## src/rtl/rr_arb_n.sv

```systemverilog
// ---------------------------------------------------------------------------
// rr_arb_n
// N-way round-robin AXI-Stream arbiter with weighted bursts and a source-ID
// sideband. Merges N_INPUTS slave streams onto one master stream. A winner
// may keep top priority for up to BURST consecutive transfer units. A unit
// is a whole packet (TLAST_ARB=1) or a single flit (TLAST_ARB=0).
//
// Ports:
//   clk, rst            rising-edge clock, synchronous active-high reset
//   s_TDATA/TVALID/     slave streams, stream i at [i*DATA_WIDTH +: DATA_WIDTH]
//   s_TLAST/s_TREADY    (at most one s_TREADY bit is high at a time)
//   o_TDATA/TVALID/     merged master stream
//   o_TLAST/o_TREADY
//   o_TID               index of the source stream of the current flit
//
// PIPE_STAGE=1 puts a 2-entry skid buffer on the output so that the upstream
// ready is a flop; PIPE_STAGE=0 gives a purely combinational output.
// ---------------------------------------------------------------------------
module rr_arb_n #(
    parameter int DATA_WIDTH = 32,
    parameter int N_INPUTS   = 4,
    parameter int TLAST_ARB  = 1,
    parameter int BURST      = 1,
    parameter int PIPE_STAGE = 1,
    localparam int IDW = (N_INPUTS > 2) ? $clog2(N_INPUTS) : 1
) (
    input  logic                           clk,
    input  logic                           rst,
    input  logic [N_INPUTS*DATA_WIDTH-1:0] s_TDATA,
    input  logic [N_INPUTS-1:0]            s_TVALID,
    output logic [N_INPUTS-1:0]            s_TREADY,
    input  logic [N_INPUTS-1:0]            s_TLAST,
    output logic [DATA_WIDTH-1:0]          o_TDATA,
    output logic                           o_TVALID,
    input  logic                           o_TREADY,
    output logic                           o_TLAST,
    output logic [IDW-1:0]                 o_TID
);
    localparam int              IW1      = IDW + 1;
    localparam int              ENTRY_W  = DATA_WIDTH + 1 + IDW;
    localparam logic [IDW-1:0]  LAST_IDX = IDW'(N_INPUTS - 1);

    logic [IDW-1:0]        ptr_q, ptr_d;
    logic                  lock_q, lock_d;
    logic [IDW-1:0]        sel_q, sel_d;
    logic [IDW-1:0]        last_win_q, last_win_d;
    logic [7:0]            cnt_q, cnt_d;

    logic [IDW-1:0]        grant;
    logic [IW1-1:0]        scan_idx;
    logic                  found;
    logic                  mux_valid;
    logic                  mux_last;
    logic [DATA_WIDTH-1:0] mux_data;
    logic                  int_ready;
    logic                  xfer;
    logic                  unit_end;
    logic [8:0]            burst_n;

    // Grant selection. When locked the held selection wins regardless of
    // valids; otherwise scan from ptr upward with an explicit wrap so that
    // non-power-of-2 N_INPUTS never indexes past the last stream.
    always_comb begin
        grant    = ptr_q;
        found    = 1'b0;
        scan_idx = '0;
        if (lock_q) begin
            grant = sel_q;
        end else begin
            for (int k = 0; k < N_INPUTS; k++) begin
                scan_idx = {1'b0, ptr_q} + IW1'(k);
                if (scan_idx >= IW1'(N_INPUTS)) begin
                    scan_idx = scan_idx - IW1'(N_INPUTS);
                end
                if (!found && s_TVALID[scan_idx[IDW-1:0]]) begin
                    found = 1'b1;
                    grant = scan_idx[IDW-1:0];
                end
            end
        end
    end

    // Data/valid/last mux and the one-hot upstream ready.
    always_comb begin
        mux_valid       = s_TVALID[grant];
        mux_last        = s_TLAST[grant];
        mux_data        = s_TDATA[grant*DATA_WIDTH +: DATA_WIDTH];
        s_TREADY        = '0;
        s_TREADY[grant] = int_ready;
        xfer            = mux_valid && int_ready;
        unit_end        = (TLAST_ARB != 0) ? mux_last : 1'b1;
    end

    // Arbitration state update. A stalled offer or an unfinished packet
    // freezes the selection; a finished unit either keeps the winner on top
    // (quota left) or passes priority to the next index.
    always_comb begin
        ptr_d      = ptr_q;
        lock_d     = lock_q;
        sel_d      = sel_q;
        last_win_d = last_win_q;
        cnt_d      = cnt_q;
        burst_n    = (grant == last_win_q) ? ({1'b0, cnt_q} + 9'd1) : 9'd1;
        if (mux_valid && !int_ready) begin
            lock_d = 1'b1;
            sel_d  = grant;
        end else if (xfer) begin
            if (!unit_end) begin
                lock_d = 1'b1;
                sel_d  = grant;
            end else begin
                lock_d     = 1'b0;
                last_win_d = grant;
                if (burst_n >= 9'(BURST)) begin
                    ptr_d = (grant == LAST_IDX) ? '0 : grant + IDW'(1);
                    cnt_d = 8'd0;
                end else begin
                    ptr_d = grant;
                    cnt_d = burst_n[7:0];
                end
            end
        end
    end

    // Arbitration state registers.
    always_ff @(posedge clk) begin
        if (rst) begin
            ptr_q      <= '0;
            lock_q     <= 1'b0;
            sel_q      <= '0;
            last_win_q <= '0;
            cnt_q      <= 8'd0;
        end else begin
            ptr_q      <= ptr_d;
            lock_q     <= lock_d;
            sel_q      <= sel_d;
            last_win_q <= last_win_d;
            cnt_q      <= cnt_d;
        end
    end

    generate
        if (PIPE_STAGE != 0) begin : g_skid
            logic [ENTRY_W-1:0] mem_q [2];
            logic [ENTRY_W-1:0] mem_d [2];
            logic               wr_q, wr_d;
            logic               rd_q, rd_d;
            logic [1:0]         count_q, count_d;
            logic               ready_q, ready_d;
            logic               push, pop;

            // Two-entry skid FIFO. Upstream ready is registered from the
            // next occupancy, so it never depends on same-cycle o_TREADY,
            // yet one push and one pop per cycle keep full throughput.
            always_comb begin
                push  = mux_valid && ready_q;
                pop   = (count_q != 2'd0) && o_TREADY;
                mem_d = mem_q;
                if (push) begin
                    mem_d[wr_q] = {mux_data, mux_last, grant};
                end
                wr_d    = wr_q ^ push;
                rd_d    = rd_q ^ pop;
                count_d = count_q + {1'b0, push} - {1'b0, pop};
                ready_d = (count_d != 2'd2);
            end

            // Skid control registers; ready stays low through reset and the
            // first cycle after it.
            always_ff @(posedge clk) begin
                if (rst) begin
                    wr_q    <= 1'b0;
                    rd_q    <= 1'b0;
                    count_q <= 2'd0;
                    ready_q <= 1'b0;
                end else begin
                    wr_q    <= wr_d;
                    rd_q    <= rd_d;
                    count_q <= count_d;
                    ready_q <= ready_d;
                end
            end

            // Payload storage needs no reset: it is ignored while empty.
            always_ff @(posedge clk) begin
                mem_q <= mem_d;
            end

            assign int_ready                 = ready_q;
            assign o_TVALID                  = (count_q != 2'd0);
            assign {o_TDATA, o_TLAST, o_TID} = mem_q[rd_q];
        end else begin : g_comb
            assign int_ready = o_TREADY;
            assign o_TVALID  = mux_valid;
            assign o_TDATA   = mux_data;
            assign o_TLAST   = mux_last;
            assign o_TID     = grant;
        end
    endgenerate

endmodule

```

## config.mk

```make
export PLATFORM = ihp-sg13g2
export DESIGN_NAME = rr_arb_n
export DESIGN_NICKNAME = d
export VERILOG_FILES = /design/src/rtl/rr_arb_n.sv
export SDC_FILE = /design/constraint.sdc
export NUM_CORES = 1
export LEC_CHECK = 0
export BUFFER_PORTS_ARGS = -buffer_cell sg13g2_buf_2
export CORE_AREA = 18 18 150 153
export DETAILED_ROUTE_END_ITERATION = 8
export DIE_AREA = 0 0 168 171
export GPL_TIMING_DRIVEN = 1
export HOLD_SLACK_MARGIN = 0.08
export MAX_ROUTING_LAYER = Metal4
export PLACE_DENSITY = 0.79
export SKIP_LAST_GASP = 1
export SLEW_MARGIN = 20
export SYNTH_ARGS = -nofsm -noshare
export SYNTH_HDL_FRONTEND = slang
export SYNTH_SLANG_ARGS = --single-unit
```

## constraint.sdc

```tcl
create_clock -name clk -period 4.19 [get_ports clk]
set_clock_uncertainty 0.1 [all_clocks]
set_input_delay 0 -clock clk [delete_from_list [all_inputs] [get_ports clk]]
set_output_delay 0 -clock clk [all_outputs]
set_load 0.02 [all_outputs]
```

==> flow_metrics.py, run 1 <==
metrics = {
    "run_status": {
        "status": "finished, violations left",
        "failed_checks": "fanout limit",
    },
    "yosys": {
        "avgSynthCellArea_um2": 24.0,
        "ys_ff_latch": 80,
        "ys_types": 31,
        "synth_warnings": 1,
        "syn_inst": 357,
        "syn_area_um2": 8550,
        "ys_seq_area_share_pct": 45.8,
    },
    "timing": {
        "setup_violations": 0,
        "finalMaxSlewViolations": 0,
        "rsz0062_at_grt": "no",
        "hold_violations": 0,
        "tightest_slew_ns": 0.432,
        "setup-tns-final_ns": 0,
        "fmaxAchievable_mhz": 366,
        "setup_slack_ns": 1.46,
        "period_share_pct": 65.2,
        "fin_crit_ns": 2.73,
        "drv_fanout": 1,
        "slew_headroom_pct": 82.8,
    },
    "drt": {
        "drc": 0,
        "drt-total-wl_um": 19700,
        "drtAntennaViolNets": 0,
        "drt_pre_antenna_iters": 4,
        "wl_per_cell_um": 27.9,
        "num_vias": 3867,
        "wl_metal3_um": 7130,
        "drt_iter0_drc": 227,
        "routed-wl-metal4_um": 535,
        "drt-metal2-wl_um": 12100,
        "vias_per_cell": 5.46,
    },
    "worst_hold_path": {
        "min_to": "ptr_q[1]",
        "hp-start": "s_TLAST[3]",
        "hold_depth": 7,
        "hp-class": "primary input to flip-flop",
    },
    "cells_and_area": {
        "stdcell_count": 708,
        "layout-drive-gt1-share_pct": 28.4,
        "nets": 849,
        "layout.cells.most_common_list": "buf_2, mux2_1, dfrbpq_1, tiehi, dlygate4sd3_1",
        "syn2layout_area_growth_pct": 41.8,
        "antenna_cells": 0,
        "final_util_pct": 69.7,
        "design_area_um2": 12100,
        "layout_commonest_cell": "buf_2",
    },
    "setup_path": {
        "worstReg2RegStart": "lock_q",
        "worst-r2r-setup-slack_ns": 1.46,
        "r2r-end": "g_skid.mem_q[14]",
        "path_max_fanout": 8,
        "ff2ff_path_depth": 10,
        "cp-end-kind": "flip-flop",
        "critPathRequiredTime_ns": 4.30,
        "cpPeakStageDelay_ns": 0.41,
        "start_kind": "flip-flop",
        "cp.arrival_ns": 2.84,
        "cp_slowest_cell": "dlygate4sd3_1",
        "path_class": "flip-flop to flip-flop",
        "cpMostUsedCell": "buf_1",
        "path_cells": "buf_1 -> nand2b_1 -> nor3_2 -> o21ai_1 -> nand2_1 -> buf_1 -> buf_1 -> mux4_1 -> dlygate4sd3_1 -> mux2_1",
    },
    "floorplanning": {
        "core_area_um2": 17400,
        "die_h_um": 171,
        "start_util_pct": 49.1,
        "placementRows": 35,
        "dieWidth_um": 168,
        "io_pins": 179,
        "nWellTaps": 0,
        "die_area_um2": 28700,
    },
    "cts": {
        "htreeDepth": 4,
        "cts_buffers": 17,
        "clk_latency_ns": 0.33,
        "cts_tree": "done",
        "ctsRootBufferMaster": "buf_4",
        "cts_sinks": 80,
        "clk_pin_slew_worst_paths_ns": 0.03,
        "clockBufferDepth": 2,
        "postCtsSetupRepairBufs": 0,
    },
    "grt": {
        "grt-ovfl-total": 0,
        "antenna_found_initial": 0,
        "grt_usage_pct": 12.9,
        "grt_max_degree": 17,
        "grt_pass1_wl_um": 29900,
        "grt_pass1_vias": 4172,
    },
    "job": {
        "cap_violations": 0,
    },
    "place": {
        "dpl_cell_area_um2": 10500,
        "post-place-ws_ns": 1.86,
        "post-place-cells": 614,
        "dp_hpwl_um": 14900,
        "gp_congestion": 0.701,
        "io_buffers": 178,
    },
    "pwr": {
        "p_leak_nw": 439,
        "power_density_nw_per_um2": 279,
        "vdd_drop_max_v": 0.00432,
    },
}
==> power breakdown <==
part	internal (mW)	total (mW)	switching (mW)
registers	1.51	1.63	0.125
logic	0.760	1.28	0.516
clock network	0.287	0.481	0.193
==> synthesized netlist by cell type <==
library cell / number / area share [%]
nor4_2: 1 / 0.25
nor3_1: 4 / 0.42
xor2_1: 2 / 0.34
xnor2_1: 2 / 0.34
nor2b_1: 8 / 0.85
mux2_2: 1 / 0.23
nor3_2: 2 / 0.38
buf_8: 13 / 3.6
inv_1: 8 / 0.51
buf_1: 9 / 0.76
and2_1: 2 / 0.21
a21o_1: 4 / 0.59
o21ai_1: 15 / 1.6
nand3_1: 2 / 0.21
nand4_1: 1 / 0.13
buf_2: 2 / 0.21
nand2b_2: 1 / 0.17
mux4_1: 32 / 14
nand2_1: 16 / 1.4
nor2_1: 13 / 1.1
tiehi: 1 / 0.085
or4_1: 1 / 0.17
nand3b_1: 1 / 0.15
or2_1: 1 / 0.11
mux2_1: 104 / 22
a221oi_1: 6 / 1.0
nor2_2: 1 / 0.13
a21oi_1: 9 / 0.95
nand2b_1: 9 / 0.95
dfrbpq_1: 80 / 46
buf_4: 6 / 1.0
==> layer usage <==
layer | track usage, % | part of all wire, % | up-vias
Metal2 | 26.6 | 61 | 1760
Metal3 | 12.3 | 36 | 72
Metal4 | 0.195 | 2.7 | 0
Metal5 | - | 0 | -
Metal1 | - | - | 2035
==> cells by family after synthesis <==
group | Yosys count | synth area share, %
flip-flops | 80 | 45.8
multiplexers | 137 | 36.6
AO/OA/AOI/OAI | 34 | 4.16
other | 1 | 0.0849
buffers and inverters | 38 | 6.09
AND/OR/NAND/NOR | 63 | 6.60
XOR/XNOR | 4 | 0.679
==> registers in the layout, indices dropped and copies added, names as in the netlist <==
name and count:
g_skid.count_q 2, lock_q 1, g_skid.ready_q 1, g_skid.rd_q 1, g_skid.wr_q 1, ptr_q 2
g_skid.mem_q 70, sel_q 2
==> worst max-delay path by stage <==
stage | startpoint | cells past startpoint | endpoint
2_1_floorplan | lock_q | 10 | g_skid.mem_q[17]
3_3_place_gp | lock_q | 10 | g_skid.mem_q[50]
3_5_place_dp | lock_q | 10 | g_skid.mem_q[49]
4_1_cts | lock_q | 10 | g_skid.mem_q[48]
5_1_grt | lock_q | 10 | g_skid.mem_q[14]
6_report | lock_q | 10 | g_skid.mem_q[14]
==> cell type report <==
cell class / count / area [µm²]
Clock buffer: 17 / 392
Fill cell: 749 / 5270
Inverter: 8 / 43.5
Multi-Input combinational cell: 238 / 4100
Sequential cell: 80 / 3920
Tie cell: 80 / 581
Timing Repair Buffer: 285 / 3090
==> timing repair <==
item | in CTS | in global routing
hold endpoints to repair | 76 | 0
hold buffers | 77 | 0
gates resized for setup | 0 | 0
==> worst max-delay path, delay by kind of cell, from the launching register on <==
kind	cells	cell delay [ns]
buffers and inverters	4	1.15
AND/OR/NAND/NOR	3	0.57
multiplexers	2	0.44
flip-flops	1	0.23
AO/OA/AOI/OAI	1	0.12
==> stage by stage <==
stage               hold slack [ns]  total power, mW
global route                  0.112             3.55
CTS                          0.0806             3.40
finish                       0.0849             3.39
global placement             0.0577             2.74
detailed placement           0.0570             2.78
floorplan                    0.0342             2.45
Power figures use the tool's default switching activity.
==> run 2: changes to the inputs <==
--- a/config.mk
+++ b/config.mk
@@ -6,13 +6,13 @@
 export NUM_CORES = 1
 export LEC_CHECK = 0
 export BUFFER_PORTS_ARGS = -buffer_cell sg13g2_buf_2
-export CORE_AREA = 18 18 150 153
+export CORE_AREA = 18 18 154 157
 export DETAILED_ROUTE_END_ITERATION = 8
-export DIE_AREA = 0 0 168 171
+export DIE_AREA = 0 0 172 175
 export GPL_TIMING_DRIVEN = 1
 export HOLD_SLACK_MARGIN = 0.08
 export MAX_ROUTING_LAYER = Metal4
-export PLACE_DENSITY = 0.79
+export PLACE_DENSITY = 0.78
 export SKIP_LAST_GASP = 1
 export SLEW_MARGIN = 20
 export SYNTH_ARGS = -nofsm -noshare
==> constraint.sdc (replaced) <==
create_clock -name clk -period 2.3 [get_ports clk]
set_clock_uncertainty 0.1 [all_clocks]
set_input_delay 0 -clock clk [delete_from_list [all_inputs] [get_ports clk]]
set_output_delay 0 -clock clk [all_outputs]
set_load 0.02 [all_outputs]
==> run 2 against run 1 <==
Effect of this change: the flow still finishes with violations (fanout limit); worst setup slack got worse by 1.3 ns; largest power group unchanged; sequential share of layout area decreased by 2.1 points; critical path depth decreased by 2; worst hold slack improved by 0.0064 ns; sequential power increased by 83%; critical path type unchanged; clock power increased by 82%; clock-buffer cell count unchanged; global-route usage increased by 0.57 points; combinational power increased by 84%; flip-flop and latch count unchanged; non-clock buffer count increased by 54; critical endpoint is now g_skid.mem_q[30]; utilization increased by 0.67 points.
==> flow_metrics.py, run 2 (synthesis gave the netlist of run 1 again) <==
metrics = {
    "run_status": {
        "status": "finished, violations left",
        "failed_checks": "fanout limit",
    },
    "cells_and_area": {
        "largest_reg_flops": 70,
        "syn2layout_area_growth_pct": 51.6,
        "largest-register": "g_skid.mem_q",
        "final_util_pct": 70.4,
        "layout_commonest_cell": "buf_2",
        "layout-drive-gt1-share_pct": 27.7,
        "nets": 903,
        "fillers": 760,
        "layout.cells.most_common_list": "buf_2, dlygate4sd3_1, mux2_1",
        "design_area_um2": 13000,
        "antenna_cells": 0,
    },
    "place": {
        "io_buffers": 178,
        "dp_hpwl_um": 15500,
        "dpl_cell_area_um2": 10600,
        "gp_congestion": 0.719,
    },
    "grt": {
        "grt-ovfl-total": 0,
        "antenna_found_initial": 0,
        "grt_pass1_vias": 4443,
        "grt_usage_pct": 13.5,
        "grt_pass1_wl_um": 32600,
        "grt_max_degree": 17,
    },
    "drt": {
        "wl_per_cell_um": 29.0,
        "drt_iter0_drc": 381,
        "drc": 0,
        "drt-total-wl_um": 22100,
        "wl_metal3_um": 8030,
        "routed-wl-metal4_um": 811,
        "drt-metal2-wl_um": 13300,
        "drt_pre_antenna_iters": 4,
        "top_layer_used": "Metal4",
        "drtAntennaViolNets": 0,
        "num_vias": 4165,
        "vias_per_cell": 5.47,
    },
    "pwr": {
        "power_density_nw_per_um2": 479,
        "p_leak_nw": 469,
        "p_total_mw": 6.21,
        "vdd_drop_max_v": 0.00458,
    },
    "floorplanning": {
        "dieWidth_um": 172,
        "placementRows": 36,
        "nWellTaps": 0,
        "die_area_um2": 30100,
        "die_h_um": 175,
        "io_pins": 179,
        "start_util_pct": 46.4,
        "core_area_um2": 18400,
    },
    "setup_path": {
        "cp-end-kind": "flip-flop",
        "start_kind": "flip-flop",
        "critPathRequiredTime_ns": 2.41,
        "worst-r2r-setup-slack_ns": 0.14,
        "path_class": "flip-flop to flip-flop",
        "cp.arrival_ns": 2.28,
        "path_max_fanout": 8,
    },
    "cts": {
        "clk_pin_slew_worst_paths_ns": 0.03,
        "cts_buffers": 17,
        "htreeDepth": 4,
        "clockBufferDepth": 2,
        "cts_tree": "done",
        "cts_sinks": 80,
        "ctsRootBufferMaster": "buf_4",
        "clk_latency_ns": 0.33,
    },
    "timing": {
        "rsz0062_at_grt": "no",
        "finalMaxSlewViolations": 0,
        "tightest_slew_ns": 0.274,
        "setup_violations": 0,
        "drv_fanout": 1,
        "fmaxAchievable_mhz": 462,
        "setup-tns-final_ns": 0,
        "hold_violations": 0,
        "fin_crit_ns": 2.16,
        "holdWs_ns": 0.0914,
        "period_share_pct": 94.1,
        "slew_headroom_pct": 89.1,
    },
    "job": {
        "cap_violations": 0,
    },
    "worst_hold_path": {
        "hp-class": "primary input to flip-flop",
    },
}
==> run 2: cell types whose count changed in the layout (fill, tap and decap cells not counted) <==
cell | previous run | this run
nand2_2 | 0 | 1
nand2_1 | 16 | 15
a21oi_2 | 0 | 1
buf_2 | 178 | 183
a21oi_1 | 9 | 8
dlygate4sd3_1 | 77 | 120
a21o_2 | 0 | 1
buf_1 | 30 | 34
a21o_1 | 4 | 3
buf_8 | 16 | 18
==> run 2: repair_timing <==
item	in CTS	in global routing
setup buffers	0	3
hold buffers	120	0
resized for setup	0	3
endpoints found under the setup margin	0	21
endpoints found under the hold margin	76	0
==> run 2: where the power goes <==
| part | switching, mW | internal (mW) |
|---|---|---|
| Clock | 0.353 | 0.524 |
| Sequential | 0.232 | 2.75 |
| Combinational | 0.970 | 1.38 |
==> run 2: cell type report <==
class,instances,area [µm²],share of cell area (%)
tie cells,80,581,4.48
inverters,8,43.5,0.336
repair buffers,339,3910,30.2
multi-input cells,238,4120,31.7
clock buffers,17,392,3.02
flip-flops and latches,80,3920,30.2
==> run 2: path summary, 6_finish.rpt <==
kind                                    endpoint        startpoint  cells past startpoint
worst max-delay path            g_skid.mem_q[30]            lock_q                      8
worst min-delay path                 g_skid.wr_q               rst                      3
worst max register to register  g_skid.mem_q[30]            lock_q                      8
worst min register to register  g_skid.mem_q[35]  g_skid.mem_q[35]                      2
==> run 2: layer usage <==
layer / GRT usage (%) / vias to the layer above
Metal1: - / 2153
Metal2: 26.8 / 1900
Metal3: 13.0 / 112
Metal4: 0.751 / 0
Metal5: - / -
==> run 2: worst max-delay path: stages (launching register included) <==
cell           delay (ns)
dfrbpq_1             0.23
buf_1                0.16
a221oi_1             0.27
a21o_2               0.20
mux2_2               0.23
nand3_1              0.07
buf_1                0.20
mux2_1               0.21
dlygate4sd3_1        0.38
==> run 2: per-stage QoR <==
stage	setup slack [ns]	std cells
finish	0.137	762
global route	0.0164	762
floorplan	0.790	436
global placement	0.337	622
CTS	0.00934	759
detailed placement	0.254	622
